===== src/rtl/booth_pkg.sv =====
// Shared constants and FSM state encoding for the signed non-restoring divider.
package booth_pkg;

  localparam int BOOTH_W = 16;

  typedef enum logic [2:0] {
    S_IDLE     = 3'd0,
    S_LOAD_HI  = 3'd1,
    S_LOAD_LO  = 3'd2,
    S_LOAD_DIV = 3'd3,
    S_RUN      = 3'd4,
    S_FIX      = 3'd5
  } state_t;

endpackage


===== src/rtl/nrdiv_step.sv =====
// One non-restoring division iteration on magnitudes: shift {P,Q}, add/subtract d, emit quotient bit.
module nrdiv_step #(
  parameter int W = 16
) (
  input  logic [W:0]   p,
  input  logic [W-1:0] q,
  input  logic [W-1:0] d,
  output logic [W:0]   p_next,
  output logic [W-1:0] q_next
);

  logic [W:0] p_shift;
  logic [W:0] d_ext;

  assign p_shift = {p[W-1:0], q[W-1]};
  assign d_ext   = {1'b0, d};

  // A negative partial remainder is repaired on the next step instead of restored now.
  assign p_next = p[W] ? (p_shift + d_ext) : (p_shift - d_ext);
  assign q_next = {q[W-2:0], ~p_next[W]};

endmodule


===== src/rtl/booth_divider.sv =====
// Signed 2W/W divider: operands loaded serially on data_in, W non-restoring iterations, sign fix-up.
module booth_divider
  import booth_pkg::*;
#(
  parameter int W = BOOTH_W
) (
  input  logic           clk,
  input  logic           rst_n,
  input  logic           start,
  input  logic [W-1:0]   data_in,
  output logic [2*W-1:0] result,
  output logic           busy,
  output logic           done,
  output logic           div_by_zero,
  output logic           overflow
);

  localparam int CW = $clog2(W);
  localparam logic [CW-1:0] LAST_ITER = CW'(W - 1);
  localparam logic [W-1:0]  Q_POS_MAX = {1'b0, {(W-1){1'b1}}};
  localparam logic [W-1:0]  Q_NEG_MAX = {1'b1, {(W-1){1'b0}}};

  state_t        state_reg;
  logic [CW-1:0] cnt_reg;
  logic [W-1:0]  hi_reg;
  logic [W-1:0]  lo_reg;
  logic [W:0]    p_reg;
  logic [W-1:0]  q_reg;
  logic [W-1:0]  d_reg;
  logic          qsign_reg;
  logic          rsign_reg;

  logic [2*W-1:0] dividend;
  logic [2*W-1:0] dvd_mag;
  logic           dvd_neg;
  logic [W-1:0]   dvs_mag;
  logic           dvs_neg;
  logic           dvs_zero;
  logic           too_big;

  // Divisor is taken straight off the bus in LOAD_DIV, so its magnitude is formed combinationally.
  assign dividend = {hi_reg, lo_reg};
  assign dvd_neg  = hi_reg[W-1];
  assign dvd_mag  = dvd_neg ? -dividend : dividend;
  assign dvs_neg  = data_in[W-1];
  assign dvs_mag  = dvs_neg ? -data_in : data_in;
  assign dvs_zero = (data_in == '0);
  assign too_big  = (dvd_mag[2*W-1:W] >= dvs_mag);

  logic [W:0]   p_next;
  logic [W-1:0] q_next;

  nrdiv_step #(.W(W)) u_step (
    .p      (p_reg),
    .q      (q_reg),
    .d      (d_reg),
    .p_next (p_next),
    .q_next (q_next)
  );

  logic [W-1:0] r_mag;
  logic [W-1:0] r_val;
  logic [W-1:0] q_val;
  logic         q_ovf;

  // The corrected remainder lies in [0, d), so W-bit wraparound of the add is harmless.
  assign r_mag = p_reg[W] ? (p_reg[W-1:0] + d_reg) : p_reg[W-1:0];
  assign r_val = rsign_reg ? -r_mag : r_mag;
  assign q_val = qsign_reg ? -q_reg : q_reg;
  assign q_ovf = qsign_reg ? (q_reg > Q_NEG_MAX) : (q_reg > Q_POS_MAX);

  always_ff @(posedge clk or negedge rst_n) begin
    if (!rst_n) begin
      state_reg   <= S_IDLE;
      cnt_reg     <= '0;
      hi_reg      <= '0;
      lo_reg      <= '0;
      p_reg       <= '0;
      q_reg       <= '0;
      d_reg       <= '0;
      qsign_reg   <= 1'b0;
      rsign_reg   <= 1'b0;
      result      <= '0;
      busy        <= 1'b0;
      done        <= 1'b0;
      div_by_zero <= 1'b0;
      overflow    <= 1'b0;
    end else begin
      done <= 1'b0;
      case (state_reg)
        S_IDLE: begin
          if (start) begin
            state_reg <= S_LOAD_HI;
            busy      <= 1'b1;
          end
        end
        S_LOAD_HI: begin
          hi_reg    <= data_in;
          state_reg <= S_LOAD_LO;
        end
        S_LOAD_LO: begin
          lo_reg    <= data_in;
          state_reg <= S_LOAD_DIV;
        end
        S_LOAD_DIV: begin
          qsign_reg <= dvd_neg ^ dvs_neg;
          rsign_reg <= dvd_neg;
          d_reg     <= dvs_mag;
          p_reg     <= {1'b0, dvd_mag[2*W-1:W]};
          q_reg     <= dvd_mag[W-1:0];
          cnt_reg   <= '0;
          if (dvs_zero) begin
            result      <= '0;
            div_by_zero <= 1'b1;
            overflow    <= 1'b0;
            done        <= 1'b1;
            busy        <= 1'b0;
            state_reg   <= S_IDLE;
          end else if (too_big) begin
            // High half already >= divisor means the quotient cannot fit in W bits.
            result      <= '0;
            div_by_zero <= 1'b0;
            overflow    <= 1'b1;
            done        <= 1'b1;
            busy        <= 1'b0;
            state_reg   <= S_IDLE;
          end else begin
            state_reg <= S_RUN;
          end
        end
        S_RUN: begin
          p_reg   <= p_next;
          q_reg   <= q_next;
          cnt_reg <= cnt_reg + CW'(1);
          if (cnt_reg == LAST_ITER) begin
            state_reg <= S_FIX;
          end
        end
        S_FIX: begin
          div_by_zero <= 1'b0;
          overflow    <= q_ovf;
          result      <= q_ovf ? '0 : {r_val, q_val};
          done        <= 1'b1;
          busy        <= 1'b0;
          state_reg   <= S_IDLE;
        end
        default: begin
          state_reg <= S_IDLE;
          busy      <= 1'b0;
        end
      endcase
    end
  end

endmodule


===== config.mk =====
export PLATFORM = asap7
export DESIGN_NAME = booth_divider
export DESIGN_NICKNAME = d
export VERILOG_FILES = /design/src/rtl/booth_pkg.sv /design/src/rtl/nrdiv_step.sv /design/src/rtl/booth_divider.sv
export SDC_FILE = /design/constraint.sdc
export NUM_CORES = 1
export LEC_CHECK = 0
export BUFFER_PORTS_ARGS = -buffer_cell BUFx4_ASAP7_75t_R
export CORE_UTILIZATION = 40
export CORNER = WC
export DETAILED_ROUTE_END_ITERATION = 8
export PLACE_DENSITY = 0.63
export SYNTH_ARGS = -nofsm -noshare
export SYNTH_HDL_FRONTEND = slang
export SYNTH_HIERARCHICAL = 1
export SYNTH_MINIMUM_KEEP_SIZE = 0
export SYNTH_SLANG_ARGS = --single-unit

===== constraint.sdc =====
# times in ps, capacitances in fF
create_clock -name clk -period 916 [get_ports clk]
set_input_delay 0 -clock clk [delete_from_list [all_inputs] [get_ports clk]]
set_output_delay 0 -clock clk [all_outputs]
set_load 1 [all_outputs]

* Word-level counts from Yosys, hierarchy flattened
Cells that the tools add are included.
Word-level totals: register bits 126, input bits 19, output and inout bits 36, logic and storage cells 76
Cells by class: $add $sub $neg 8, $lt $le $gt $ge 3, equal/unequal tests 9, muxes and demuxes 31, bitwise logic cells 3, reduce and logical (&&, ||, !) cells 8
Operator list (count):
- $mux W32 | 4
- $mux W16 | 4
- $pmux W32 S2 | 1
- $neg A16 Y16 | 3
- $pmux W17 S2 | 1
- $neg A32 Y32 | 1
- $pmux W16 S2 | 1
- $add A17 B16 Y17 | 1
- $mux W17 | 1
- $sub A17 B16 Y17 | 1
- $add A16 B16 Y16 | 1
- $ge A16 B16 Y1 | 1
- $gt A16 B15 Y1 const B | 1
- $gt A16 B16 Y1 const B | 1
- $logic_not A16 Y1 | 1
- $pmux W3 S5 | 1
- $mux W3 | 4
- $mux W1 | 9
- $pmux W4 S2 | 1
- $eq A3 B2 Y1 const B | 2
- $eq A3 B3 Y1 const B | 2
- $pmux W1 S2 | 3
- $add A4 B1 Y4 const B | 1
- $eq A4 B4 Y1 const B | 1
- 11 further kinds | 15

* Longest topological paths before layout
Gate-level depths: netlist of the first run.
depth after elaboration 6, mapped depth 17, depth with buffers taken out 13

* By module
The synthesis of the first run kept the hierarchy.
By module, submodules not included:
- booth_divider | instances 1, cells an instance 991, area an instance 136.702 µm², sequential area each 47.764 µm²
- nrdiv_step | instances 1, cells an instance 223, area an instance 25.442 µm², sequential area each 0.000 µm²

* Worst setup path after synthesis of the first run
Ideal clock, no wire load.
kind reg-to-reg, from register p_reg[16], to register p_reg[16], setup time 35.4 ps, arrival 788.5 ps, data required time 880.6 ps, setup slack 92.2 ps, stages on the path, launching flop included 18, buffers on the path 4, period minus slack after synthesis 823.8 ps, path through DFFASRHQNx1 BUFx2 INVx1 BUFx2 BUFx2 INVx1 BUFx2 NAND2x1 XNOR2x2 FAx1 AO22x1 AO221x1 AO221x1 AO21x1 OA21x2 OA21x2 XOR2x2 AO22x1
Between the ends: cells in the longest elaborated chain, start to end 2
RTL lines:
- from (decl) | line booth_divider.sv:27 | logic [W:0] p_reg;
- from (signal assigned) | line booth_divider.sv:109 | p_reg <= {1'b0, dvd_mag[2*W-1:W]};
- from (signal assigned) | line booth_divider.sv:132 | p_reg <= p_next;
- $mux W17 | line nrdiv_step.sv:19 | assign p_next = p[W] ? (p_shift + d_ext) : (p_shift - d_ext);
- named net p_next[16] | line booth_divider.sv:50 | logic [W:0] p_next;
- $pmux W17 S2 | line booth_divider.sv:90 | case (state_reg)
The timed path passes the listed nets, and every way through them passes these cells. A chain may end at the register's enable or synchronous reset.

* Worst setup path after layout of the first run
from register lo_reg[0], to register result[13]
Between the ends: cells in the longest elaborated chain, start to end 5
RTL lines:
- from (decl) | line booth_divider.sv:26 | logic [W-1:0] lo_reg;
- from (signal assigned) | line booth_divider.sv:102 | lo_reg <= data_in;
- $neg A32 Y32 | line booth_divider.sv:44 | assign dvd_mag = dvd_neg ? -dividend : dividend;
- $mux W32 | line booth_divider.sv:44
- $ge A16 B16 Y1 | line booth_divider.sv:48 | assign too_big = (dvd_mag[2*W-1:W] >= dvs_mag);
- $ne A3 B3 Y1 (no line)
- $reduce_and A2 Y1 (no line)
- to (signal assigned) | line booth_divider.sv:142 | result <= q_ovf ? '0 : {r_val, q_val};
- to (decl) | line booth_divider.sv:11 | output logic [2*W-1:0] result,
No other way between the ends.

==> metrics.md, run 1 <==
| Metric | Value |
|---|---|
| Status | `complete, but fails checks` |
| Failing checks | `hold timing` |
| Storage element area | `47.8 sq um` |
| First-pass GRT wire length | `5570 um` |
| Post-route DRC | `0` |
| Mean number of vias per cell | `7.64` |
| Multi-input logic area | `99.2 sq um` |
| Antenna diode count | `0` |
| Max-cap viol count | `0` |
| CP Data Required Time | `1031 ps` |
| Mapped Cells | `1214` |
| Register area share after synthesis | `29.5%` |
| Power, Total | `0.00136 W` |
| Yosys warns | `33` |
| WL/cell | `2.32 um` |
| Starting Density | `40.4%` |
| CP peak stage delay | `127 ps` |
| Asr flop ratio synth | `100%` |
| Bufs and invs on worst path | `0` |
| Die height | `22.1 um` |
| R2r setup slk | `98 ps` |
| H-tree Lvls | `4` |
| Worst EP arrival | `934 ps` |
| Area fraction of the dominant cell type after synthesis | `29.5%` |
| Clock buffer depth | `2` |
| Post-Syn Area per Cell | `0.134 sq um` |
| Iter 0 DRT Violations | `463` |
| Fin util | `44.8%` |
| Filler cells | `1957` |
| Clk_skew | `7.74 ps` |
| Critical path depth | `10` |
| Post-route ant nets | `0` |
| Peak supply drop | `2.44 mV` |
| Worst r2r src | `lo_reg[0]$_DFFE_PN0P_` |
| RSZ-0062 raised after global routing | `false` |
| Worst Hold Class | `primary input to asynchronous set/reset pin` |
| Top FF cell, synth | `DFFASRHQNx1` |
| Crit Path Category | `flip-flop to flip-flop` |
| Leakage | `1770 nW` |
| Core area | `401 sq um` |
| Min Tclk post-route | `818 ps` |
| Max-slew violations | `0` |
| Hold slack | `-1.44 ps` |
| RD Place Congestion | `0.583` |
| Tcrit/Tclk final | `89.4%` |
| Design Area, Final | `180 sq um` |
| CP endpoint kind | `flip-flop` |
| Final number of setup-violating endpoints | `0` |
| Root buffer cell | `BUFx4` |
| Number of clock sinks | `126` |
| Die Span X | `22.1 um` |
| Register clock-pin slew on the reported worst setup and hold paths | `22 ps` |
| FP Rows | `74` |
| RR Endpoint | `result[13]$_DFFE_PN0P_` |
| Fin nets | `1407` |
| Largest cells by area after synthesis | `DFFASRHQNx1, XNOR2x2, XOR2x2, AO21x1, AND2x2` |
| Achievable clock frequency | `1220 MHz` |
| Inserted Clock Buffers | `17` |
| DIE AREA | `490 sq um` |
| Pin count of the biggest net entering global routing | `83` |
| Post-Syn Area | `162 sq um` |
| Most numerous cell in the Yosys netlist | `DFFASRHQNx1` |
| DRT Pass-1 Iters | `5` |
| Reg2Reg Depth | `10` |
| Critical path's slowest cell | `DFFASRHQNx1` |
| Yosys cell types | `48` |
| Area grow syn2layout | `11.0%` |
| Crit Path Max Fanout | `31` |
| DP Area | `169 sq um` |
| Pwr dens | `7560 mW/mm^2` |
| Max reg flops | `32` |
| Nature of the critical path startpoint | `flip-flop` |
| Cell taking the most area after synthesis | `DFFASRHQNx1` |
| Top cell by count, worst path | `AND3x1` |
| Tot GR Track Use | `8.98%` |
| Crit path cell chain | `AND3x1 > AND3x1 > AND5x1 > OR3x1 > OR2x2 > AND5x1 > AND3x1 > AO221x1 > NAND2x2 > AO33x2` |
| Measured slew at the worst slew-check pin | `259 ps` |
| Slew headroom | `19.1%` |
| CTS tree | `done` |
| DRT Wirelength | `3580 um` |
| # IOs | `55` |
| Later-pin clock latency in the skew report | `127 ps` |
| Port Buffers | `54` |
| Final HPWL DP | `2620 um` |
| Share of cells above drive strength 1 | `38.9%` |
| Cell family with most CP delay | `simple AND/OR/NAND/NOR gates` |
| Vias in the first global route | `10.3k` |
| Vias | `11.8k` |
| GR Overflow Total | `0` |
| Setup TNS | `0 ps` |
| Critical Path End | `result[13]$_DFFE_PN0P_` |
| Yosys reg bits | `126` |
| Post-synth top cells | `DFFASRHQNx1, INVx1, AO21x1` |
| Crit. Startpoint | `lo_reg[0]$_DFFE_PN0P_` |
| Endpoints failing hold | `1` |
worst min-delay path, delay by kind of cell:
family                 cells  cell delay [ps]
buffers and inverters      6              172
worst min path at each step:
stage,cells past startpoint,startpoint,slack (ps),endpoint
after detailed placement,1,rst_n,30,result[12]$_DFFE_PN0P_
after global placement,1,rst_n,30,result[12]$_DFFE_PN0P_
after global routing,5,data_in[4],0.7,hi_reg[4]$_DFFE_PN0P_
after CTS,5,data_in[2],0.6,hi_reg[2]$_DFFE_PN0P_
final,6,rst_n,-1,result[12]$_DFFE_PN0P_
after floorplan,0,rst_n,-28,busy$_DFFE_PN0P_
through the flow:
step                      worst slack [ps]  hold slack, ps  std cells
after detailed placement               109            30.3       1443
after global routing                  75.5           0.712       1546
after CTS                              102           0.635       1546
after global placement                 120            30.3       1443
after floorplan                       92.2           -28.2       1339
final                                 97.5           -1.44       1546
where the power goes:
part / internal (W) / switching, W / leakage [nW]
logic: 0.000511 / 0.000431 / 1390
clock network: 0.0000853 / 0.0000540 / 105
registers: 0.000204 / 0.0000737 / 280
total: 0.000800 / 0.000558 / 1770
kinds of logic (layout without fill, tap and decap cells):
family / count (synthesis) / after routing / share of synthesized area, %
simple gates: 356 / 356 / 20.9
compound gates: 332 / 332 / 24.8
buf+inv: 239 / 298 / 9.31
xor+xnor: 136 / 136 / 13.5
flops: 126 / 126 / 29.5
fa+ha+maj: 24 / 24 / 2.03
other cells: 1 / 126 / 0.0270
cells in the final DEF (no fill, tap or decap), types with 43 or more instances in the layout:
master,Yosys,layout
XNOR2x2,67,67
TIEHIx1,1,126
AO21x1,103,103
NOR2x1,68,68
DFFASRHQNx1,126,126
XOR2x2,63,63
INVx1,118,117
BUFx2,85,93
OA21x2,43,43
BUFx4,0,54
AND2x2,80,80
layout make-up:
cell class | instances | area share [%]
multi-input combinational | 848 | 55.2
sequential | 126 | 26.5
timing repair buffer | 149 | 7.03
tie | 126 | 3.06
inverter | 118 | 2.88
clock buffer | 25 | 2.62
tap | 148 | 2.40
clock inverter | 6 | 0.300
what timing repair did:
| item | 4_1_cts | 5_1_grt |
|---|---|---|
| setup buffers | 0 | 0 |
| hold endpoints to repair | 96 | 0 |
| endpoints found under the setup margin | 0 | 0 |
| hold buffers | 72 | 0 |
routing by layer:
layer  share of wire, %  wire length (um)  track usage [%]
M7                    0                 0                0
M6                    0                 0                0
M5                  1.3                47             1.29
M4                  9.5               339             2.59
M3                   47              1670             16.7
M2                   43              1530             23.4
No activity file was read; power rests on OpenSTA's default activity.
==> run 2: changes to the inputs <==
--- a/config.mk
+++ b/config.mk
@@ -10,8 +10,7 @@
 export CORNER = WC
 export DETAILED_ROUTE_END_ITERATION = 8
 export PLACE_DENSITY = 0.63
+export SETUP_SLACK_MARGIN = 2.0
 export SYNTH_ARGS = -nofsm -noshare
 export SYNTH_HDL_FRONTEND = slang
-export SYNTH_HIERARCHICAL = 1
-export SYNTH_MINIMUM_KEEP_SIZE = 0
 export SYNTH_SLANG_ARGS = --single-unit
==> run 2 against run 1 <==
The flow now finishes without violations; worst hold slack gained 6.8 ps; sequential power grew 7%; largest cell class unchanged; global-route usage shrank 0.16 points; first-iteration DRC count shrank 29%; critical endpoint is now done$_DFF_PN0_; critical path type unchanged; via count shrank 0.53%.
==> metrics.md, run 2 <==
| Metric | Value |
|---|---|
| WL/cell | `2.31 um (-0.28%)` |
| H-tree Lvls | `4 (unchanged)` |
| Min Tclk post-route | `860 ps (+41.1 ps)` |
| Routed wl M4 | `308 um (-9.1%)` |
| Most frequent cells in the layout | `DFFASRHQNx1, TIEHIx1, AO21x1` |
| Post-synth top cells | `DFFASRHQNx1, AO21x1, BUFx2` |
| Max-cap viol count | `0 (unchanged)` |
| DRT Wirelength | `3510 um (-2.0%)` |
| Asr flop ratio synth | `100% (unchanged)` |
| Post-Syn Area per Cell | `0.135 sq um (+0.87%)` |
| Starting Density | `40.4% (about the same)` |
| Most numerous cell in the Yosys netlist | `DFFASRHQNx1` |
| Cell taking the most area after synthesis | `DFFASRHQNx1` |
| RSZ-0062 raised after global routing | `false` |
| Routed M2 length | `1510 um (-1.4%)` |
| Final HPWL DP | `2540 um (-3.0%)` |
| Non-filler cells, final | `1520 (-1.7%)` |
| CP endpoint kind | `flip-flop` |
| Max reg flops | `32 (unchanged)` |
| First-pass GRT wire length | `5440 um (-2.3%)` |
| Measured slew at the worst slew-check pin | `257 ps (-1.82 ps)` |
| Hold buffer count at cts | `72 (unchanged)` |
| Root buffer cell | `BUFx4` |
| Register area share after synthesis | `30.3% (+0.82 points)` |
| Inst Count DP | `1416 (-1.9%)` |
| DIE AREA | `478 sq um (-2.5%)` |
| DRT Pass-1 Iters | `4 (-1)` |
| Final number of setup-violating endpoints | `0 (unchanged)` |
| Yosys cell types | `46 (-4.2%)` |
| Mean number of vias per cell | `7.73 (+1.2%)` |
| Yosys reg bits | `126 (unchanged)` |
| Tcrit/Tclk final | `93.8% (+4.5 points)` |
| M3 WL | `1650 um (-0.84%)` |
| RD Place Congestion | `0.583 (about the same)` |
| Tot GR Track Use | `8.82% (-0.16 points)` |
| Antenna diode count | `0 (unchanged)` |
| FP Rows | `73 (-1.4%)` |
| Nature of the critical path startpoint | `flip-flop` |
| Fin util | `45.4% (+0.52 points)` |
| Area grow syn2layout | `12.3%` |
| Crit Path Max Fanout | `30 (-3.2%)` |
| Worst EP arrival | `935 ps (about the same)` |
| Vias in the first global route | `10.1k (-1.4%)` |
| Top FF cell, synth | `DFFASRHQNx1` |
| Pin count of the biggest net entering global routing | `51 (-39%)` |
| Pwr dens | `7910 mW/mm^2 (+4.7%)` |
| Inserted Clock Buffers | `17 (unchanged)` |
| Status | `complete, no violations` |
| Register clock-pin slew on the reported worst setup and hold paths | `27 ps (+4 ps)` |
| Die Span X | `21.9 um (-1.2%)` |
| Later-pin clock latency in the skew report | `128 ps (about the same)` |
| Setup repair bufs after CTS | `0 (unchanged)` |
| Peak supply drop | `2.30 mV (-6.0%)` |
| Mapped Cells | `1171 (-3.5%)` |
| Yosys warns | `1 (-97%)` |
| Slew headroom | `19.7% (+0.57 points)` |
| # IOs | `55 (unchanged)` |
| Achievable clock frequency | `1160 MHz (-4.8%)` |
| Hold slack | `5.33 ps (+6.76 ps)` |
| Port Buffers | `54 (unchanged)` |
| Post-Syn Area | `158 sq um (-2.7%)` |
| Largest cells by area after synthesis | `DFFASRHQNx1, XNOR2x2, AO21x1, XOR2x2, BUFx2` |
| Worst Hold Class | `primary input to asynchronous set/reset pin` |
| Vias | `11.7k (-0.53%)` |
| Die height | `21.9 um (-1.2%)` |
| Post-route ant nets | `0 (unchanged)` |
| Endpoints failing hold | `0 (-1)` |
| Share of cells above drive strength 1 | `39.7% (+0.75 points)` |
| Area fraction of the dominant cell type after synthesis | `30.3% (+0.82 points)` |
| Clock buffer depth | `2 (unchanged)` |
| Crit Path Category | `flip-flop to flip-flop` |
| Power, Total | `0.00140 W (+3.1%)` |
| Core area | `391 sq um (-2.7%)` |
| Fin nets | `1382 (-1.8%)` |
| GR Overflow Total | `0 (unchanged)` |
| Setup TNS | `0 ps (unchanged)` |
| CTS tree | `done` |
| Max-slew violations | `0 (unchanged)` |
| Post-route DRC | `0 (unchanged)` |
| Number of clock sinks | `126 (unchanged)` |
| Clk_skew | `9.56 ps (+1.81 ps)` |
| Iter 0 DRT Violations | `330 (-29%)` |
| Leakage | `1730 nW (-2.0%)` |
| CP Data Required Time | `991 ps (-40 ps)` |
run 2: final timing paths:
kind,startpoint,endpoint,slack (ps),cells after the start
max in group asynchronous,rst_n,hi_reg[12]$_DFFE_PN0P_,820,5
worst min-delay path,rst_n,p_reg[16]$_DFFE_PN0P_,5,5
worst max-delay path,lo_reg[1]$_DFFE_PN0P_,done$_DFF_PN0_,56,11
worst max register to register,lo_reg[1]$_DFFE_PN0P_,done$_DFF_PN0_,56,11
worst min register to register,result[28]$_DFFE_PN0P_,result[28]$_DFFE_PN0P_,82,1
min in group clk,data_in[4],hi_reg[4]$_DFFE_PN0P_,9,5
run 2: cell type report:
| type | instances | area [sq um] |
|---|---|---|
| Timing Repair Buffer | 159 | 13.3 |
| Tap cell | 146 | 4.26 |
| Clock buffer | 21 | 3.92 |
| Inverter | 81 | 3.56 |
| Fill cell | 1980 | 213 |
| Sequential cell | 126 | 47.8 |
| Multi-Input combinational cell | 850 | 97.8 |
| Tie cell | 126 | 5.51 |
| Clock inverter | 11 | 1.01 |
run 2: cell families (layout without fill, tap and decap cells):
kind of cell    count (synthesis)  count (layout)  synth area share, %
compound gates                338             338                 25.0
xor+xnor                      147             147                 14.9
fa+ha+maj                      22              22                 1.92
buf+inv                       194             272                 7.71
flops                         126             126                 30.3
other cells                     1             126               0.0277
simple gates                  343             343                 20.2
run 2: per-layer routing:
layer	GRT usage (%)	part of all wire, %	up-vias
M3	16.8	47	685
M1	-	-	4346
M2	23.2	43	6672
M6	0	0	0
M5	1.48	1.3	0
M4	1.61	8.8	43
M7	0	0	-
run 2: power by group:
group          internal, W  total [W]  switching (W)
logic             0.000550   0.000971       0.000420
registers         0.000207   0.000297      0.0000898
clock network    0.0000741   0.000133      0.0000592
run 2: per-stage QoR:
stage,setup WS [ps],area (sq um)
after floorplan,86.9,163
after global routing,35.1,177
after detailed placement,69.0,167
after CTS,58.6,177
final,56.5,177
after global placement,78.1,167
run 2: worst max-delay path: stages, from the launching register on:
cell         delay [ps]
DFFASRHQNx1         106
AND3x1               78
AND5x1               96
BUFx2                84
AND3x1               51
AND4x1               62
XOR2x2               43
OAI21x1              18
OR5x1                69
OA221x2              59
OR2x6                58
NAND2x2              65
